File: src/rtl/serial_digit_adder_pkg.sv
// Shared definitions for the digit-serial adder: FSM encoding and default geometry.
package serial_digit_adder_pkg;

  typedef enum logic [1:0] {
    IDLE = 2'd0,
    BUSY = 2'd1,
    DONE = 2'd2
  } state_t;

  localparam int DEF_WIDTH = 16;
  localparam int DEF_DIGIT = 4;

endpackage

File: src/rtl/serial_digit_adder_if.sv
// Request/result bundle of the digit-serial adder; master issues additions, slave computes them.
interface serial_digit_adder_if
  import serial_digit_adder_pkg::*;
#(
  parameter int WIDTH = DEF_WIDTH
);

  logic             start;
  logic [WIDTH-1:0] a;
  logic [WIDTH-1:0] b;
  logic             cy_in;
  logic             ready;
  logic             done;
  logic [WIDTH-1:0] sum;
  logic             cy_out;
  logic             ovf;

  modport master (
    output start, a, b, cy_in,
    input  ready, done, sum, cy_out, ovf
  );

  modport slave (
    input  start, a, b, cy_in,
    output ready, done, sum, cy_out, ovf
  );

endinterface

File: src/rtl/serial_digit_adder_digit_adder.sv
// Combinational DIGIT-bit ripple adder built from full-adder cells; also exposes
// the carry into its MSB so the caller can derive two's-complement overflow.
module digit_adder #(
  parameter int DIGIT = 4
) (
  input  logic [DIGIT-1:0] a,
  input  logic [DIGIT-1:0] b,
  input  logic             cin,
  output logic [DIGIT-1:0] sum,
  output logic             cout,
  output logic             c_msb
);

  logic [DIGIT:0] c;

  assign c[0] = cin;

  for (genvar i = 0; i < DIGIT; i++) begin : g_fa
    assign sum[i]   = a[i] ^ b[i] ^ c[i];
    assign c[i + 1] = (a[i] & b[i]) | (c[i] & (a[i] ^ b[i]));
  end

  assign cout  = c[DIGIT];
  assign c_msb = c[DIGIT - 1];

endmodule

File: src/rtl/serial_digit_adder.sv
// Digit-serial adder: adds WIDTH-bit operands DIGIT bits per cycle, LSB digit first,
// reporting the sum, unsigned carry and signed overflow with a one-cycle done pulse.
module serial_digit_adder
  import serial_digit_adder_pkg::*;
#(
  parameter int WIDTH = DEF_WIDTH,
  parameter int DIGIT = DEF_DIGIT
) (
  input logic               clk,
  input logic               rst,
  serial_digit_adder_if.slave bus
);

  localparam int N     = WIDTH / DIGIT;
  localparam int CNT_W = (N > 1) ? $clog2(N) : 1;
  localparam logic [CNT_W-1:0] LAST = CNT_W'(N - 1);

  state_t           state;
  logic [CNT_W-1:0] k;
  logic             carry_q;
  logic [WIDTH-1:0] a_q;
  logic [WIDTH-1:0] b_q;
  logic [WIDTH-1:0] sum_q;
  logic             cy_q;
  logic             ovf_q;
  logic             ready_q;
  logic             done_q;

  logic [DIGIT-1:0] a_dig;
  logic [DIGIT-1:0] b_dig;
  logic [DIGIT-1:0] d_sum;
  logic             d_cout;
  logic             d_cmsb;

  assign a_dig = a_q[int'(k) * DIGIT +: DIGIT];
  assign b_dig = b_q[int'(k) * DIGIT +: DIGIT];

  digit_adder #(
    .DIGIT (DIGIT)
  ) u_digit (
    .a     (a_dig),
    .b     (b_dig),
    .cin   (carry_q),
    .sum   (d_sum),
    .cout  (d_cout),
    .c_msb (d_cmsb)
  );

  // Operand registers hold data only and are left out of reset.
  always_ff @(posedge clk) begin
    if (rst) begin
      state   <= IDLE;
      ready_q <= 1'b1;
      done_q  <= 1'b0;
      sum_q   <= '0;
      cy_q    <= 1'b0;
      ovf_q   <= 1'b0;
      k       <= '0;
      carry_q <= 1'b0;
    end else begin
      case (state)
        IDLE: begin
          if (bus.start) begin
            a_q     <= bus.a;
            b_q     <= bus.b;
            carry_q <= bus.cy_in;
            k       <= '0;
            ready_q <= 1'b0;
            state   <= BUSY;
          end
        end
        BUSY: begin
          sum_q[int'(k) * DIGIT +: DIGIT] <= d_sum;
          carry_q                         <= d_cout;
          if (k == LAST) begin
            cy_q   <= d_cout;
            ovf_q  <= d_cmsb ^ d_cout;
            done_q <= 1'b1;
            state  <= DONE;
          end else begin
            k <= k + 1'b1;
          end
        end
        DONE: begin
          done_q  <= 1'b0;
          ready_q <= 1'b1;
          state   <= IDLE;
        end
        default: begin
          done_q  <= 1'b0;
          ready_q <= 1'b1;
          state   <= IDLE;
        end
      endcase
    end
  end

  assign bus.ready  = ready_q;
  assign bus.done   = done_q;
  assign bus.sum    = sum_q;
  assign bus.cy_out = cy_q;
  assign bus.ovf    = ovf_q;

endmodule

File: src/flat_wrapper.sv
// flat-port wrapper written by rule: the top's interface ports become plain ports
module serial_digit_adder_flat import serial_digit_adder_pkg::*;
#(
  parameter int WIDTH = DEF_WIDTH,
  parameter int DIGIT = DEF_DIGIT
)
  (clk, rst, bus_start, bus_a, bus_b, bus_cy_in, bus_ready, bus_done, bus_sum, bus_cy_out, bus_ovf);
  serial_digit_adder_if #(.WIDTH(WIDTH)) bus_i ();
  input logic clk;
  input logic rst;
  input wire logic [$bits(bus_i.start)-1:0] bus_start;
  input wire logic [$bits(bus_i.a)-1:0] bus_a;
  input wire logic [$bits(bus_i.b)-1:0] bus_b;
  input wire logic [$bits(bus_i.cy_in)-1:0] bus_cy_in;
  output wire logic [$bits(bus_i.ready)-1:0] bus_ready;
  output wire logic [$bits(bus_i.done)-1:0] bus_done;
  output wire logic [$bits(bus_i.sum)-1:0] bus_sum;
  output wire logic [$bits(bus_i.cy_out)-1:0] bus_cy_out;
  output wire logic [$bits(bus_i.ovf)-1:0] bus_ovf;
  assign bus_i.start = bus_start;
  assign bus_i.a = bus_a;
  assign bus_i.b = bus_b;
  assign bus_i.cy_in = bus_cy_in;
  assign bus_ready = bus_i.ready;
  assign bus_done = bus_i.done;
  assign bus_sum = bus_i.sum;
  assign bus_cy_out = bus_i.cy_out;
  assign bus_ovf = bus_i.ovf;
  serial_digit_adder #(.WIDTH(WIDTH), .DIGIT(DIGIT)) u_core (.clk(clk), .rst(rst), .bus(bus_i));
endmodule
File: config.mk
export PLATFORM = asap7
export DESIGN_NAME = serial_digit_adder_flat
export DESIGN_NICKNAME = d
export VERILOG_FILES = /design/src/rtl/serial_digit_adder_pkg.sv /design/src/rtl/serial_digit_adder_if.sv /design/src/rtl/serial_digit_adder_digit_adder.sv /design/src/rtl/serial_digit_adder.sv /design/src/flat_wrapper.sv
export SDC_FILE = /design/constraint.sdc
export NUM_CORES = 1
export LEC_CHECK = 0
export BUFFER_PORTS_ARGS = -buffer_cell BUFx2_ASAP7_75t_R
export CAP_MARGIN = 20
export CORE_ASPECT_RATIO = 0.9
export CORE_MARGIN = 2.5
export CORE_UTILIZATION = 44
export CORNER = BC
export CTS_CLUSTER_DIAMETER = 8
export DETAILED_ROUTE_END_ITERATION = 16
export GPL_ROUTABILITY_DRIVEN = 0
export PLACE_DENSITY = 0.7
export RECOVER_POWER = 100
export SYNTH_ARGS = -nofsm -noshare
export SYNTH_HDL_FRONTEND = slang
export SYNTH_SLANG_ARGS = --single-unit
File: constraint.sdc
# times in ps, capacitances in fF
create_clock -name clk -period 450 [get_ports clk]
set_clock_uncertainty 20 [all_clocks]
set_input_delay 90 -clock clk [delete_from_list [all_inputs] [get_ports clk]]
set_output_delay 90 -clock clk [all_outputs]
set_load 5 [all_outputs]
==> impl_metrics.toml, run 1 <==
[worst_setup_path]
cp-start-kind = "register"
cp_cell_sequence = "INVx1 -> OA211x2 -> AO21x1 -> FAx1 -> INVx1 -> FAx1 -> INVx1 -> FAx1 -> INVx1 -> OA211x2"
worstSetupEndpointType = "register"
cp.arrival_ps = 372
critPathSlowestCell = "DFFHQNx1"
max_stage_delay_ps = 71
critPathRequiredTime_ps = 467
cp_max_fo = 15
crit_type = "register to register"
crit_top_cell = "INVx1"

[drt]
ant_nets = 0
dr.pass1.iters = 3
num_vias = 2408
drt-initial-drc-count = 57
routedWlPerCell_um = 1.75
post-route-drc-count = 0
drt_wl_total_um = 707
via_per_inst = 5.95

[timing]
setup_violations = 0
fin_tns_setup_ps = 0
slew_violations = 0
relSlewSlack = 0.233
hold_viol_final = 0
rsz0062_at_grt = "no"
holdWs_ps = 16.8
period_needed_ps = 355
period_share = 0.788
max_freq_mhz = 2820
worstMarginPinSlew_ps = 246

[run]
cap_violations = 0

[clock_network]
numCtsBuffers = 9
path_clk_slew_ps = 21
cts_resized = 0
cts.sinks = 57
cts_tree = "built"
cts_root_buffer = "BUFx2"
clk_latency_ps = 44
clockBufferDepth = 2
holdBufCountCts = 0
cts_setup_buffers = 0
h-tree-depth = 3

[cells_and_area]
final_nets = 379
final_cell_mix = "BUFx2, DFFHQNx1, INVx1, NOR2x1"
drive_gt1_frac = 0.414
diodes = 0
post-route-util = 0.537
multi_input_area_um2 = 17.3
num-fill-cells = 456
syn_to_final_growth_pct = 15.4
seqCellArea_um2 = 16.6
final_common_cell = "BUFx2"
final_area_um2 = 43.4

[global_route]
grt_pass1_wl_um = 1110
grt_max_degree = 66
groute.usage.overall = 0.0433
grt-ovfl-total = 0
grt_pass1_vias = 2330

[floorplan]
die_y_um = 13.8
initial_utilization = 0.465
die_w_um = 14.8
core_area_um2 = 80.9
rows = 31
ios = 56
die-area_um2 = 203

[run_status]
status = "complete, no violations"

[yosys]
synth-seq-cells = 57
avgSynthCellArea_um2 = 0.130
synth.distinct_cells = 25
async_flop_share = 0
yosys_warnings = 1
syn_inst = 290
ys.flop_type = "DFFHQNx1"
synthesis.area_um2 = 37.6
seq_area_frac_synth = 0.442
synth.net_count = 330

[worst_hold_path]
hold_class = "register to register"

[power_and_ir_drop]
power_density_nw_per_um2 = 12400
ir_drop_mv = 2.78
leakage_nw = 26.4

[placed_design]
dpl_cell_area_um2 = 41.7
io_buffers = 55
dp_hpwl_um = 545
routing by layer:
metal | routed length, µm | GRT usage
M7 | 0 | 0
M6 | 0 | 0
M5 | 52 | 0.0257
M4 | 96 | 0.0354
M3 | 277 | 0.0675
M2 | 281 | 0.0886
critical path, delay by kind of cell (launching register included):
kind / cells / cell delay, ps
fa+ha+maj: 3 / 91
compound gates: 3 / 83
buf+inv: 4 / 81
flops: 1 / 71
where the power goes:
part	switching [mW]	internal [mW]
sequential	0.0193	0.226
clock	0.0686	0.0940
combinational	0.0623	0.0674
total	0.150	0.387
layout make-up:
| type | count | share of cell area |
|---|---|---|
| Timing Repair Buffer | 57 | 0.0973 |
| Multi-Input combinational cell | 175 | 0.398 |
| Tap cell | 62 | 0.0416 |
| Sequential cell | 57 | 0.383 |
| Clock buffer | 15 | 0.0409 |
| Inverter | 39 | 0.0393 |
cells by family (layout without fill, tap and decap cells):
| kind of cell | count (synthesis) | count (layout) | share of synthesized area |
|---|---|---|---|
| and+or+nand+nor | 86 | 86 | 0.202 |
| buffers and inverters | 58 | 111 | 0.0988 |
| DFF | 57 | 57 | 0.442 |
| xor gates and xnor gates | 1 | 1 | 0.00426 |
| adders and majority gates | 4 | 4 | 0.0217 |
| AOI/OAI and AO/OA | 84 | 84 | 0.232 |
metrics by stage:
stage                     cells  power [mW]  worst slack (ps)
after floorplan             290       0.363               112
after global placement      390       0.382               101
after detailed placement    390       0.382              92.3
after CTS                   405       0.540              95.4
after global routing        405       0.554              77.2
final                       405       0.537              95.2
synthesized netlist by cell type, types with 3 or more instances:
master | count | area, µm²
BUFx2 | 9 | 0.656
OAI21x1 | 6 | 0.700
DFFHQNx1 | 57 | 16.6
OA21x2 | 8 | 0.816
OR2x2 | 9 | 0.787
AO21x1 | 24 | 2.10
AND4x1 | 3 | 0.306
OA211x2 | 24 | 2.80
NAND2x1 | 23 | 2.01
FAx1 | 4 | 0.816
AO21x2 | 20 | 2.04
NOR2x1 | 39 | 3.41
INVx1 | 38 | 1.66
BUFx3 | 6 | 0.525
AND2x2 | 7 | 0.612
sequential cells by signal, indices dropped and copies added (netlist names):
register / flops
u_core.k: 2
u_core.bus.ovf: 1
u_core.bus.done: 1
u_core.a_q: 16
u_core.state: 2
u_core.carry_q: 1
u_core.b_q: 16
u_core.bus.sum: 16
u_core.bus.ready: 1
u_core.bus.cy_out: 1
path summary, 6_finish.rpt:
check	start	end	slack, ps	depth (start not counted)
worst max-delay path	u_core.k[0]$_SDFFE_PP0P_	u_core.bus.sum[11]$_SDFFE_PP0P_	95	10
worst max register to register	u_core.k[0]$_SDFFE_PP0P_	u_core.bus.sum[11]$_SDFFE_PP0P_	95	10
worst min-delay path	u_core.bus.ready$_SDFFE_PP1P_	u_core.bus.ready$_SDFFE_PP1P_	17	1
worst min register to register	u_core.bus.ready$_SDFFE_PP1P_	u_core.bus.ready$_SDFFE_PP1P_	17	1
Power figures use the tool's default switching activity.
==> run 2: changes to the inputs <==
- PLACE_DENSITY: 0.7 -> 0.73
- clock period: 450 -> 289 ps (I/O delays scaled with it)
==> impl_metrics.toml, run 2 (synthesis results as in run 1) <==
[timing]
fin_ws_ps = -31.3
max_freq_mhz = 3120
period_needed_ps = 320
worstMarginPinSlew_ps = 179
relSlewSlack = 0.440
rsz0062_at_grt = "yes"
hold_viol_final = 0
setup_violations = 7
slew_violations = 0
period_share = 1.11
fin_tns_setup_ps = -160

[floorplan]
die-area_um2 = 203
die_y_um = 13.8
die_w_um = 14.8
core_area_um2 = 80.9
ios = 56
initial_utilization = 0.465
rows = 31

[clock_network]
cts_tree = "built"
holdBufCountCts = 0
cts.sinks = 57
h-tree-depth = 3
path_clk_slew_ps = 21
clockBufferDepth = 2
numCtsBuffers = 9
clk_latency_ps = 44
cts_root_buffer = "BUFx2"

[power_and_ir_drop]
leakage_nw = 27.8
ir_drop_mv = 4.91
power_density_nw_per_um2 = 18400

[worst_hold_path]
hold_class = "primary input to register"
holdPathStages = 2

[worst_setup_path]
cp-start-kind = "register"
worstSetupEndpointType = "register"
crit_type = "register to register"
reg2regPathDepth = 13
cp.arrival_ps = 336
cp_max_fo = 8
critPathRequiredTime_ps = 305

[drt]
drt_wl_total_um = 710
via_per_inst = 5.82
drt-initial-drc-count = 77
dr.pass1.iters = 2
ant_nets = 0
wl_m4_um = 83
drt-m2-wl_um = 288
num_vias = 2467
dr_wl_m3_um = 290
routedWlPerCell_um = 1.67
post-route-drc-count = 0

[global_route]
grt-ovfl-total = 0
grt_pass1_wl_um = 1130
groute.usage.overall = 0.0435
grt_max_degree = 54
grt_pass1_vias = 2390

[placed_design]
io_buffers = 55
dpl_cell_area_um2 = 43.1
dp_hpwl_um = 559

[cells_and_area]
final_common_cell = "BUFx2"
diodes = 0
final_cell_mix = "BUFx2, DFFHQNx1, NOR2x1, INVx1"
final_area_um2 = 44.8
num-fill-cells = 466
drive_gt1_frac = 0.461
syn_to_final_growth_pct = 19.0
final_nets = 397

[run]
cap_violations = 0

[run_status]
failed_checks = "setup timing"
status = "complete, but fails checks"
==> run 2: cell types whose count changed in the layout (fill, tap and decap cells not counted), sizes merged <==
cell  previous run  this run
INV             39        40
BUF             72        90
==> run 2: layout make-up <==
type,instances,area [µm²],area share
multi-input cells,175,17.3,0.386
inverters,39,1.78,0.0397
clock inverters,1,0.0729,0.00163
clock buffers,15,1.46,0.0326
repair buffers,75,5.73,0.128
flip-flops and latches,57,16.6,0.371
well taps,62,1.81,0.0404
==> run 2: worst paths after layout <==
kind / from / to / slack [ps]
worst max-delay path: u_core.k[1]$_SDFFE_PP0P_ / u_core.bus.sum[3]$_SDFFE_PP0P_ / -31
worst max register to register: u_core.k[1]$_SDFFE_PP0P_ / u_core.bus.sum[3]$_SDFFE_PP0P_ / -31
worst min register to register: u_core.bus.ready$_SDFFE_PP1P_ / u_core.bus.ready$_SDFFE_PP1P_ / 16
worst min-delay path: bus_a[9] / u_core.a_q[9]$_DFFE_PP_ / 4
==> run 2: worst max-delay path: stages (launching register included) <==
cell and delay, ps:
DFFHQNx2 54, AND2x2 19, AO21x1 10, OR2x2 13, OA21x2 18, FAx1 19
FAx1 21, INVx1 13, FAx1 21, INVx1 13, FAx1 43, BUFx3 19
NAND2x1 8, OA211x2 20
==> run 2: stage by stage <==
stage | total power, mW | hold slack [ps] | util | cells | setup slack [ps]
after floorplan | 0.566 | 15.2 | - | 290 | -36.5
final | 0.826 | 4.29 | 0.554 | 424 | -31.3
after global placement | 0.609 | 16.4 | 0.533 | 406 | -33.2
after detailed placement | 0.611 | 16.7 | 0.533 | 406 | -39.4
after CTS | 0.828 | 2.87 | 0.555 | 424 | -30.0
after global routing | 0.852 | 0.741 | 0.554 | 424 | -44.8
==> run 2: what timing repair did <==
item | in CTS | in global routing
endpoints found under the hold margin | 0 | 0
setup endpoints to repair | 7 | 11
pin swaps | 7 | 3
setup buffers | 2 | 0
resized for setup | 3 | 1
==> run 2: power by group <==
group	switching (mW)	leakage, nW	internal, mW
combinational	0.105	17.6	0.122
clock	0.108	1.11	0.111
sequential	0.0297	9.09	0.351
==> run 2: per-layer routing <==
metal  part of all wire  vias up  track usage
M6                    0        0            0
M2                 0.41     1246       0.0919
M1                    -     1063            -
M3                 0.41      110       0.0697
M7                    0        -            0
M4                 0.12       48       0.0330
M5                0.068        0       0.0224
==> run 3: changes to the inputs <==
- PLACE_DENSITY: 0.73 -> unset
- PLACE_DENSITY_LB_ADDON: unset -> 0.08
- SLEW_MARGIN: unset -> 20
- SYNTH_HIERARCHICAL: unset -> 1
- SYNTH_MINIMUM_KEEP_SIZE: unset -> 0
==> impl_metrics.toml, run 3 <==
[timing]
max_freq_mhz = 3050
fin_ws_ps = -38.5
hold_viol_final = 0
slew_violations = 0
relSlewSlack = 0.582
setup_violations = 8
worstMarginPinSlew_ps = 134
period_share = 1.13
rsz0062_at_grt = "yes"
period_needed_ps = 327

[power_and_ir_drop]
leakage_nw = 27.9
sequentialPowerShare = 0.443
power_frac_comb = 0.271
pwr-share-clk = 0.286
switchingPower_uw = 255
power.internal_uw = 606
ir_drop_mv = 4.02
power_density_nw_per_um2 = 18800
swShare = 0.297

[drt]
drt-initial-drc-count = 94
routedWlPerCell_um = 1.65
drt_wl_total_um = 723
ant_nets = 0
wl_m4_um = 84
num_vias = 2530
dr.pass1.iters = 4
via_per_inst = 5.78
post-route-drc-count = 0
drt-m2-wl_um = 296
dr_wl_m3_um = 284

[yosys]
synth_top_area_share = 0.437
ys.flop_type = "DFFHQNx1"
async_flop_share = 0
synth.net_count = 343
yosys_warnings = 34
synth-seq-cells = 57
yosysTopAreaCell = "DFFHQNx1"
synthesis.area_um2 = 38.0
seq_area_frac_synth = 0.437
synth.distinct_cells = 24
yosys-top-cells-count = "DFFHQNx1, NOR2x1, AO21x1"
syn_inst = 303
synth_most_common_cell = "DFFHQNx1"
synth_area_leaders = "DFFHQNx1, NOR2x1, AO21x1"
avgSynthCellArea_um2 = 0.125

[cells_and_area]
seqCellArea_um2 = 16.6
multi_input_area_um2 = 17.1
drive_gt1_frac = 0.396
syn_to_final_growth_pct = 20.2
diodes = 0
final_cell_mix = "BUFx2, DFFHQNx1, NOR2x1, AO21x1, INVx1"
final_nets = 411
post-route-util = 0.562
num-fill-cells = 476
final_common_cell = "BUFx2"

[floorplan]
ios = 56
initial_utilization = 0.467
die_y_um = 13.8
rows = 31
die-area_um2 = 204
die_w_um = 14.8
core_area_um2 = 81.4

[worst_hold_path]
hold_class = "primary input to register"

[global_route]
grt_pass1_wl_um = 1180
grt-ovfl-total = 0
grt_pass1_vias = 2477
groute.usage.overall = 0.0450
grt_max_degree = 41

[clock_network]
path_clk_slew_ps = 22
cts_resized = 0
cts_tree = "built"
numCtsBuffers = 9
cts_root_buffer = "BUFx2"
clk_latency_ps = 45
h-tree-depth = 3
clockBufferDepth = 2
cts.sinks = 57

[worst_setup_path]
cp-start-kind = "register"
critPathRequiredTime_ps = 306
cp_max_fo = 11
crit_type = "register to register"
worstSetupEndpointType = "register"
cp.arrival_ps = 344

[placed_design]
dp_slack_ps = -43.6
dp_hpwl_um = 563
io_buffers = 55

[run_status]
status = "complete, but fails checks"
failed_checks = "setup timing"

[run]
cap_violations = 0
==> run 3: cell families after synthesis <==
family,count (synthesis),share of synthesized area
AND/OR/NAND/NOR,87,0.203
XOR/XNOR,1,0.00422
adder cells (fa/ha/maj),4,0.0215
flip-flops,57,0.437
AO/OA/AOI/OAI,85,0.221
buffers and inverters,69,0.114
==> run 3: final cells by class <==
cell class                 count  share of cell area
tap                           62              0.0396
clock buffer                  16              0.0380
sequential                    57               0.364
multi-input combinational    177               0.375
timing repair buffer          77               0.130
inverter                      49              0.0536
==> run 3: path summary, 6_finish.rpt <==
check                                     start                         endpoint  slack (ps)  depth (start not counted)
setup / recovery       u_core/k[0]$_SDFFE_PP0P_  u_core/bus.sum[11]$_SDFFE_PP0P_         -38                         14
setup reg to reg       u_core/k[0]$_SDFFE_PP0P_  u_core/bus.sum[11]$_SDFFE_PP0P_         -38                         14
hold reg to reg   u_core/bus.ready$_SDFFE_PP1P_    u_core/bus.ready$_SDFFE_PP1P_          17                          1
hold / removal                         bus_a[5]          u_core/a_q[5]$_DFFE_PP_           4                          2
==> run 3: power by group through the flow <==
| stage | sequential, mW | clock, mW | combinational (mW) |
|---|---|---|---|
| after floorplan | 0.391 | 0 | 0.189 |
| after global placement | 0.394 | 0 | 0.233 |
| after detailed placement | 0.393 | 0 | 0.234 |
| after CTS | 0.382 | 0.248 | 0.235 |
| after global routing | 0.384 | 0.258 | 0.246 |
| final | 0.381 | 0.247 | 0.233 |
==> run 3: critical path: stages, from the launching register on <==
cell and delay, ps:
DFFHQNx1 44, BUFx6f 19, NAND2x1 6, OA211x2 25, AO21x1 20, FAx1 25
INVx3 8, FAx1 22, INVx3 8, FAx1 22, INVx3 10, FAx1 45
INVx3 12, AND2x2 15, OA21x2 15
==> run 3: per-layer routing <==
metal / global-route usage / part of all wire
M4: 0.0307 / 0.12
M7: 0 / 0
M5: 0.0268 / 0.079
M3: 0.0741 / 0.39
M2: 0.0925 / 0.41
M6: 0 / 0
==> run 3: what timing repair did <==
action | 4_1_cts | 5_1_grt
hold buffers | 0 | 1
pin swaps | 4 | 2
setup buffers | 1 | 0
endpoints found under the hold margin | 0 | 1
cloned | 0 | 0
endpoints found under the setup margin | 11 | 11
==> run 3: per-stage QoR <==
| stage | hold WS [ps] | instance area, µm² | setup TNS (ps) | cells | power (mW) |
|---|---|---|---|---|---|
| floorplan | 15.2 | 38.3 | -358 | 303 | 0.580 |
| global placement | 16.2 | 43.9 | -226 | 420 | 0.627 |
| detailed placement | 16.4 | 43.9 | -254 | 420 | 0.627 |
| CTS | 2.48 | 45.7 | -192 | 437 | 0.865 |
| global route | 0.281 | 45.7 | -299 | 438 | 0.889 |
| finish | 3.66 | 45.7 | -198 | 438 | 0.861 |
